$ cat src/rtl/serial_subtractor.sv
// Bit-serial subtractor: computes a - b LSB first, one bit per clock, through a
// single full-subtract cell and a borrow flip-flop, with a start/done handshake.
module serial_subtractor #(
    parameter int WIDTH = 8
) (
    input  logic             clk,
    input  logic             rst_n,
    input  logic             start,
    input  logic [WIDTH-1:0] a,
    input  logic [WIDTH-1:0] b,
    output logic             busy,
    output logic             done,
    output logic [WIDTH-1:0] diff,
    output logic             borrow,
    output logic             zero
);

    localparam int CW = (WIDTH > 1) ? $clog2(WIDTH) : 1;
    localparam logic [CW-1:0] LAST_BIT = CW'(WIDTH - 1);

    typedef enum logic [1:0] {
        IDLE  = 2'd0,
        SHIFT = 2'd1,
        DONE  = 2'd2
    } state_t;

    state_t           state_q, state_d;
    logic [WIDTH-1:0] sa_q, sa_d;
    logic [WIDTH-1:0] sb_q, sb_d;
    logic [WIDTH-1:0] work_q, work_d;
    logic [WIDTH-1:0] diff_q, diff_d;
    logic [CW-1:0]    cnt_q, cnt_d;
    logic             bf_q, bf_d;
    logic             borrow_q, borrow_d;
    logic             zero_q, zero_d;

    logic             bit_diff;
    logic             bit_borrow;
    logic [WIDTH-1:0] work_next;

    // Full-subtract cell on the current LSBs and the carried borrow.
    assign bit_diff   = sa_q[0] ^ sb_q[0] ^ bf_q;
    assign bit_borrow = (~sa_q[0] & sb_q[0]) | (~(sa_q[0] ^ sb_q[0]) & bf_q);
    assign work_next  = {bit_diff, work_q[WIDTH-1:1]};

    always_comb begin
        state_d  = state_q;
        sa_d     = sa_q;
        sb_d     = sb_q;
        work_d   = work_q;
        cnt_d    = cnt_q;
        bf_d     = bf_q;
        diff_d   = diff_q;
        borrow_d = borrow_q;
        zero_d   = zero_q;

        case (state_q)
            IDLE: begin
                if (start) begin
                    sa_d    = a;
                    sb_d    = b;
                    work_d  = '0;
                    cnt_d   = '0;
                    bf_d    = 1'b0;
                    state_d = SHIFT;
                end
            end
            SHIFT: begin
                sa_d   = sa_q >> 1;
                sb_d   = sb_q >> 1;
                work_d = work_next;
                bf_d   = bit_borrow;
                cnt_d  = cnt_q + CW'(1);
                // Visible results update only here, so they hold through SHIFT.
                if (cnt_q == LAST_BIT) begin
                    diff_d   = work_next;
                    borrow_d = bit_borrow;
                    zero_d   = (work_next == '0);
                    state_d  = DONE;
                end
            end
            DONE: begin
                state_d = IDLE;
            end
            default: begin
                state_d = IDLE;
            end
        endcase
    end

    always_ff @(posedge clk or negedge rst_n) begin
        if (!rst_n) begin
            state_q  <= IDLE;
            sa_q     <= '0;
            sb_q     <= '0;
            work_q   <= '0;
            cnt_q    <= '0;
            bf_q     <= 1'b0;
            diff_q   <= '0;
            borrow_q <= 1'b0;
            zero_q   <= 1'b0;
        end else begin
            state_q  <= state_d;
            sa_q     <= sa_d;
            sb_q     <= sb_d;
            work_q   <= work_d;
            cnt_q    <= cnt_d;
            bf_q     <= bf_d;
            diff_q   <= diff_d;
            borrow_q <= borrow_d;
            zero_q   <= zero_d;
        end
    end

    assign busy   = (state_q != IDLE);
    assign done   = (state_q == DONE);
    assign diff   = diff_q;
    assign borrow = borrow_q;
    assign zero   = zero_q;

endmodule

$ cat config.mk
export PLATFORM = asap7
export DESIGN_NAME = serial_subtractor
export DESIGN_NICKNAME = d
export VERILOG_FILES = /design/src/rtl/serial_subtractor.sv
export SDC_FILE = /design/constraint.sdc
export NUM_CORES = 1
export LEC_CHECK = 0
export BUFFER_PORTS_ARGS = -buffer_cell BUFx4_ASAP7_75t_R
export CORE_MARGIN = 1
export CORE_UTILIZATION = 42
export CORNER = TC
export DETAILED_ROUTE_END_ITERATION = 6
export MAX_ROUTING_LAYER = M5
export PLACE_DENSITY_LB_ADDON = 0.12
export SYNTH_ARGS = -nofsm -noshare
export SYNTH_HDL_FRONTEND = slang
export SYNTH_SLANG_ARGS = --single-unit
$ cat constraint.sdc
# times in ps, capacitances in fF
create_clock -name clk -period 230 [get_ports clk]
set_input_delay 46 -clock clk [delete_from_list [all_inputs] [get_ports clk]]
set_output_delay 46 -clock clk [all_outputs]
set_load 1 [all_outputs]
==> flow_metrics.py, run 1 <==
metrics = {
    "outcome": {
        "outcome": "finished, violations left",
        "violations": "hold timing, setup timing",
    },
    "placement": {
        "port_buffers": 30,
        "place_hpwl_um": 370,
        "place_congestion": 0.522,
        "dp_slack_ps": -11.6,
        "placed_area_um2": 35.8,
    },
    "clock_network": {
        "clkTransAtPathRegs_ps": 36,
        "htree_levels": 2,
        "root_buffer": "BUFx2",
        "cts_tree": "done",
        "cts_max_path_buffers": 2,
        "clk_latency_ps": 54,
        "numCtsBuffers": 5,
        "cts.sinks": 39,
    },
    "sta": {
        "whs_ps": -0.992,
        "clock_skew_ps": 5.59,
        "period_share": 1.08,
        "setup_viol": 17,
        "relSlewSlack": 0.685,
        "tns_ps": -72.6,
        "fin_crit_ps": 248,
        "grt_setup_unrepaired": "yes",
        "drv_slew": 0,
        "timing.final.ws_setup_ps": -18.2,
        "fmax_ghz": 4.03,
        "worst_slew_pin_slew_ps": 101,
        "hold_viol": 3,
    },
    "layout": {
        "drive_above_1_share": 0.414,
        "nNetsFinal": 311,
        "seqCellArea_um2": 14.8,
        "multi_input_area_um2": 11.0,
        "utilization": 0.596,
        "syn_to_final_growth_pct": 39.8,
        "final_cell_area_um2": 39.4,
        "fillers": 369,
        "antenna_cells": 0,
    },
    "yosys": {
        "synth.most_common_cell": "DFFASRHQNx1",
        "syn_inst": 184,
        "yosysSeqAreaShare": 0.525,
        "syn_area_per_cell_um2": 0.153,
        "synth_warnings": 1,
        "synthTopCellsByCount": "DFFASRHQNx1 (39), INVx1 (31), OR3x1 (14)",
        "yosysTopAreaCell": "DFFASRHQNx1",
        "synth_top_area_frac": 0.525,
        "ys_async_sr_fraction": 1.00,
        "synth_comb_area_leader": "compound AO/OA/AOI/OAI gates",
        "synthAdderAreaFrac": 0.00724,
        "synth_area_leaders": "DFFASRHQNx1 (52%), AOI21x1 (5.4%), OA211x2 (5.4%), INVx1 (4.8%), OA21x2 (4.7%)",
        "synth_cell_types": 26,
        "synth_xor_area_frac": 0,
        "synth-simple-area-share": 0.129,
        "synth_flop_cell": "DFFASRHQNx1",
        "synth_compound_area_frac": 0.237,
        "synth_seq_cells": 39,
        "netlist_area_um2": 28.2,
    },
    "job": {
        "cap_violations": 0,
    },
    "critical_path": {
        "required_ps": 272,
        "r2r_end": "zero",
        "arrival_ps": 290,
        "critPathKind": "flop to flop",
        "rrSetupSlack_ps": -18,
        "crit_path_start_kind": "flop",
        "reg2regPathDepth": 6,
        "crit_fanout": 2,
        "end_kind": "flop",
        "rr_startpoint": "sb_q[0]",
    },
    "route": {
        "vias": 2028,
        "drtIter0Drc": 54,
        "wirelength_um": 542,
        "drt-pass1-iter-count": 4,
        "ant_nets": 0,
        "post_drt_wl_per_cell_um": 1.54,
        "viasPerCell": 5.76,
        "drc": 0,
    },
    "floorplan": {
        "die_height_um": 10.2,
        "core-area_um2": 66.0,
        "start_util": 0.427,
        "num_rows": 30,
        "die-area_um2": 104,
        "io_pins": 31,
        "die_width_um": 10.2,
    },
    "global_routing": {
        "grt_pass1_wl_um": 863,
        "m2_usage": 0.163,
        "grtUsageTotal": 0.0878,
        "globalRoutem3Util": 0.120,
        "grt_pass1_vias": 1890,
        "use_m4": 0.0230,
        "top_usage_layer": "M2",
        "grt_max_degree": 40,
        "grt_overflow_total": 0,
    },
    "hold_path": {
        "hold_path.class": "primary input to async pin",
    },
    "pwr": {
        "p_leak_nw": 31.5,
        "irDropWorstVdd_mv": 6.33,
        "power_density_nw_per_um2": 30600,
    },
}
==> metal layers <==
| layer | up-vias | wire length [um] |
|---|---|---|
| M3 | 84 | 254 |
| M1 | 788 | - |
| M2 | 1128 | 224 |
| M7 | - | 0 |
| M5 | 0 | 26 |
| M4 | 28 | 36 |
| M6 | 0 | 0 |
==> layout by cell type, fill, tap and decap left out, drive strengths merged <==
master / netlist / layout
AND2: 4 / 4
AND3: 4 / 4
AND4: 2 / 2
AO21: 8 / 8
AO32: 1 / 1
AOI21: 13 / 13
BUF: 10 / 77
DFFASRHQN: 39 / 39
FA: 1 / 1
INV: 34 / 36
NAND2: 10 / 10
NOR2: 3 / 3
OA21: 13 / 14
OA211: 13 / 13
OAI21: 4 / 4
OAI22: 7 / 7
OR2: 1 / 1
OR3: 14 / 14
OR4: 2 / 2
TIEHI: 1 / 39
==> final cells by class <==
cell class / instances / area share
flip-flops and latches: 39 / 0.375
multi-input cells: 101 / 0.279
repair buffers: 70 / 0.192
well taps: 60 / 0.0444
tie cells: 39 / 0.0433
inverters: 34 / 0.0429
clock buffers: 7 / 0.0189
repair inverters: 1 / 0.00259
clock inverters: 1 / 0.00185
==> state kept, by name, indices dropped and copies added, names as in the netlist <==
register	count
sb_q	8
state_q	2
cnt_q	3
sa_q	8
borrow	1
diff	8
work_q	7
bf_q	1
zero	1
==> metrics by stage <==
stage | hold slack [ps] | power [mW] | std cells
floorplan | 24.8 | 0.852 | 222
global placement | 56.5 | 1.01 | 326
detailed placement | 57.3 | 1.01 | 326
CTS | 2.81 | 1.18 | 349
global route | 1.23 | 1.25 | 352
finish | -0.992 | 1.21 | 352
==> worst max-delay path by stage <==
stage,startpoint,end,slack (ps),cells after the start
3_5_place_dp,bf_q,zero,-12,6
5_1_grt,sb_q[0],zero,-25,6
3_3_place_gp,bf_q,zero,-10,6
6_report,sb_q[0],zero,-18,6
4_1_cts,sb_q[0],zero,-17,6
2_1_floorplan,bf_q,zero,-11,6
==> report_power, final <==
group	total (mW)	switching, mW	internal (mW)
Sequential	0.407	0.0717	0.335
Clock	0.123	0.0661	0.0566
Combinational	0.678	0.292	0.385
Total	1.21	0.430	0.777
==> critical path, cell delays in order (launching register included) <==
cell and delay, ps:
DFFASRHQNx1 70, INVx2 14, FAx1 63, INVx1 17, AND4x1 31, AND3x1 24, AO21x2 16
==> kinds of logic (layout without fill, tap and decap cells) <==
group / Yosys count / after routing
other: 1 / 39
adders and majority gates: 1 / 1
DFF: 39 / 39
AOI/OAI and AO/OA: 59 / 60
buffers and inverters: 44 / 113
and+or+nand+nor: 40 / 40
==> repair_timing <==
action | in CTS | in global routing
gates resized for setup | 19 | 11
pin swaps | 6 | 7
endpoints found under the setup margin | 25 | 26
hold buffers | 0 | 0
setup buffers | 15 | 2
gates cloned | 2 | 1
Power figures use the tool's default switching activity.
==> run 2, diff against run 1 <==
CORE_UTILIZATION = 52   (was 42)
GPL_TIMING_DRIVEN = 0   (was unset)
==> flow_metrics.py, run 2 (same netlist as run 1, synthesis figures left out) <==
metrics = {
    "pwr": {
        "p_sw_mw": 0.447,
        "switching_share": 0.365,
        "comb_power_share": 0.572,
        "power_density_nw_per_um2": 31300,
        "p_leak_nw": 31.6,
        "cell_internal_pwr_mw": 0.778,
        "irDropWorstVdd_mv": 6.60,
        "pwr-share-seq": 0.332,
        "power_frac_clock": 0.096,
    },
    "critical_path": {
        "end_kind": "flop",
        "startpoint": "sa_q[0]",
        "crit_path_start_kind": "flop",
        "r2r_end": "zero",
        "arrival_ps": 299,
        "rrSetupSlack_ps": -30,
        "required_ps": 269,
        "critPathKind": "flop to flop",
        "rr_startpoint": "sa_q[0]",
        "reg2regPathDepth": 5,
        "crit_fanout": 2,
    },
    "sta": {
        "worst_slew_pin_slew_ps": 106,
        "grt_setup_unrepaired": "yes",
        "fin_crit_ps": 260,
        "fmax_ghz": 3.84,
        "clock_skew_ps": 5.67,
        "relSlewSlack": 0.669,
        "period_share": 1.13,
        "hold_viol": 0,
        "drv_slew": 0,
        "setup_viol": 18,
        "timing.final.ws_setup_ps": -30.2,
    },
    "layout": {
        "syn_to_final_growth_pct": 38.8,
        "final_cell_mix": "DFFASRHQNx1 (39), TIEHIx1 (39), INVx1 (30)",
        "nNetsFinal": 306,
        "final_cell_area_um2": 39.1,
        "fin_cells": 339,
        "drive_above_1_share": 0.397,
        "antenna_cells": 0,
    },
    "floorplan": {
        "io_pins": 31,
        "num_rows": 26,
        "die-area_um2": 87.6,
        "core-area_um2": 51.2,
        "start_util": 0.551,
        "die_width_um": 9.36,
        "die_height_um": 9.36,
    },
    "outcome": {
        "outcome": "finished, violations left",
        "violations": "setup timing",
    },
    "route": {
        "wirelength_m2_um": 195,
        "ant_nets": 0,
        "route.m3.wl_um": 304,
        "wl_m4_um": 43,
        "wirelength_um": 559,
        "vias": 2063,
        "drt-pass1-iter-count": 3,
        "drc": 0,
        "viasPerCell": 6.09,
        "post_drt_wl_per_cell_um": 1.65,
        "drtIter0Drc": 33,
    },
    "clock_network": {
        "root_buffer": "BUFx2",
        "clk_latency_ps": 56,
        "cts_tree": "done",
        "cts.sinks": 39,
        "clkTransAtPathRegs_ps": 40,
        "cts_max_path_buffers": 2,
        "htree_levels": 2,
        "numCtsBuffers": 5,
    },
    "hold_path": {
        "hold_path.class": "primary input to async pin",
    },
    "global_routing": {
        "grt_pass1_wl_um": 894,
        "grt_max_degree": 40,
        "grtUsageTotal": 0.104,
        "grt_overflow_total": 0,
        "grt_pass1_vias": 2001,
    },
    "placement": {
        "place_congestion": 0.555,
        "dp_slack_ps": -40.6,
        "dp_cells": 304,
        "placed_area_um2": 34.4,
        "place_hpwl_um": 350,
        "port_buffers": 30,
    },
    "job": {
        "cap_violations": 0,
    },
}
## run 2: changes by cell type in the layout (fill, tap and decap cells not counted), moves of 2 or more
cell / delta
BUFx12f: +2
BUFx3: -9
NAND2x2: -2
BUFx2: +2
BUFx6f: +3
NAND2x1: +2
## run 2: how the worst max path moves through the flow
stage                end  slack (ps)
floorplan           zero         -11
global placement    zero         -42
detailed placement  zero         -41
CTS                 zero         -28
global route        zero         -35
finish              zero         -30
## run 2: power by group through the flow
| stage | registers (mW) | clock network, mW | logic (mW) |
|---|---|---|---|
| floorplan | 0.409 | 0 | 0.443 |
| global route | 0.412 | 0.125 | 0.728 |
| finish | 0.407 | 0.118 | 0.701 |
| CTS | 0.407 | 0.118 | 0.661 |
| detailed placement | 0.418 | 0 | 0.545 |
| global placement | 0.417 | 0 | 0.539 |
## run 2: cell type report
class                           instances  area, um2
Clock inverter                          2      0.175
Multi-Input combinational cell        100       10.8
Tap cell                               52       1.52
Clock buffer                            6      0.569
Inverter                               34       1.78
Tie cell                               39       1.71
Fill cell                             268       12.1
Buffer                                  8       1.33
Sequential cell                        39       14.8
Timing Repair Buffer                   59       6.43
## run 2: metal layers
layer	part of all wire	vias to the layer above	GRT usage
M7	0	-	-
M6	0	0	-
M5	0.027	0	0.0245
M4	0.077	23	0.0206
M3	0.54	135	0.168
M2	0.35	1129	0.173
M1	-	776	-
## run 2: stage by stage
stage | power, mW | hold WS [ps] | util | setup TNS [ps]
floorplan | 0.852 | 24.8 | - | -11.3
global placement | 0.956 | 56.6 | 0.673 | -188
detailed placement | 0.963 | 57.6 | 0.673 | -189
CTS | 1.19 | 1.15 | 0.746 | -319
global route | 1.26 | 14.7 | 0.764 | -468
finish | 1.23 | 12.0 | 0.764 | -397
## run 2: critical path, stage by stage (launching register included)
cell         delay, ps
DFFASRHQNx1         80
FAx1                71
INVx1               17
AND4x1              33
AND3x1              26
AO21x2              17
## run 2: timing repair
action	CTS	global route
gates cloned	0	2
gates resized for setup	36	12
pin swaps	8	15
endpoints found under the setup margin	26	36
setup buffers	18	9
hold endpoints to repair	0	10
hold buffers	0	1
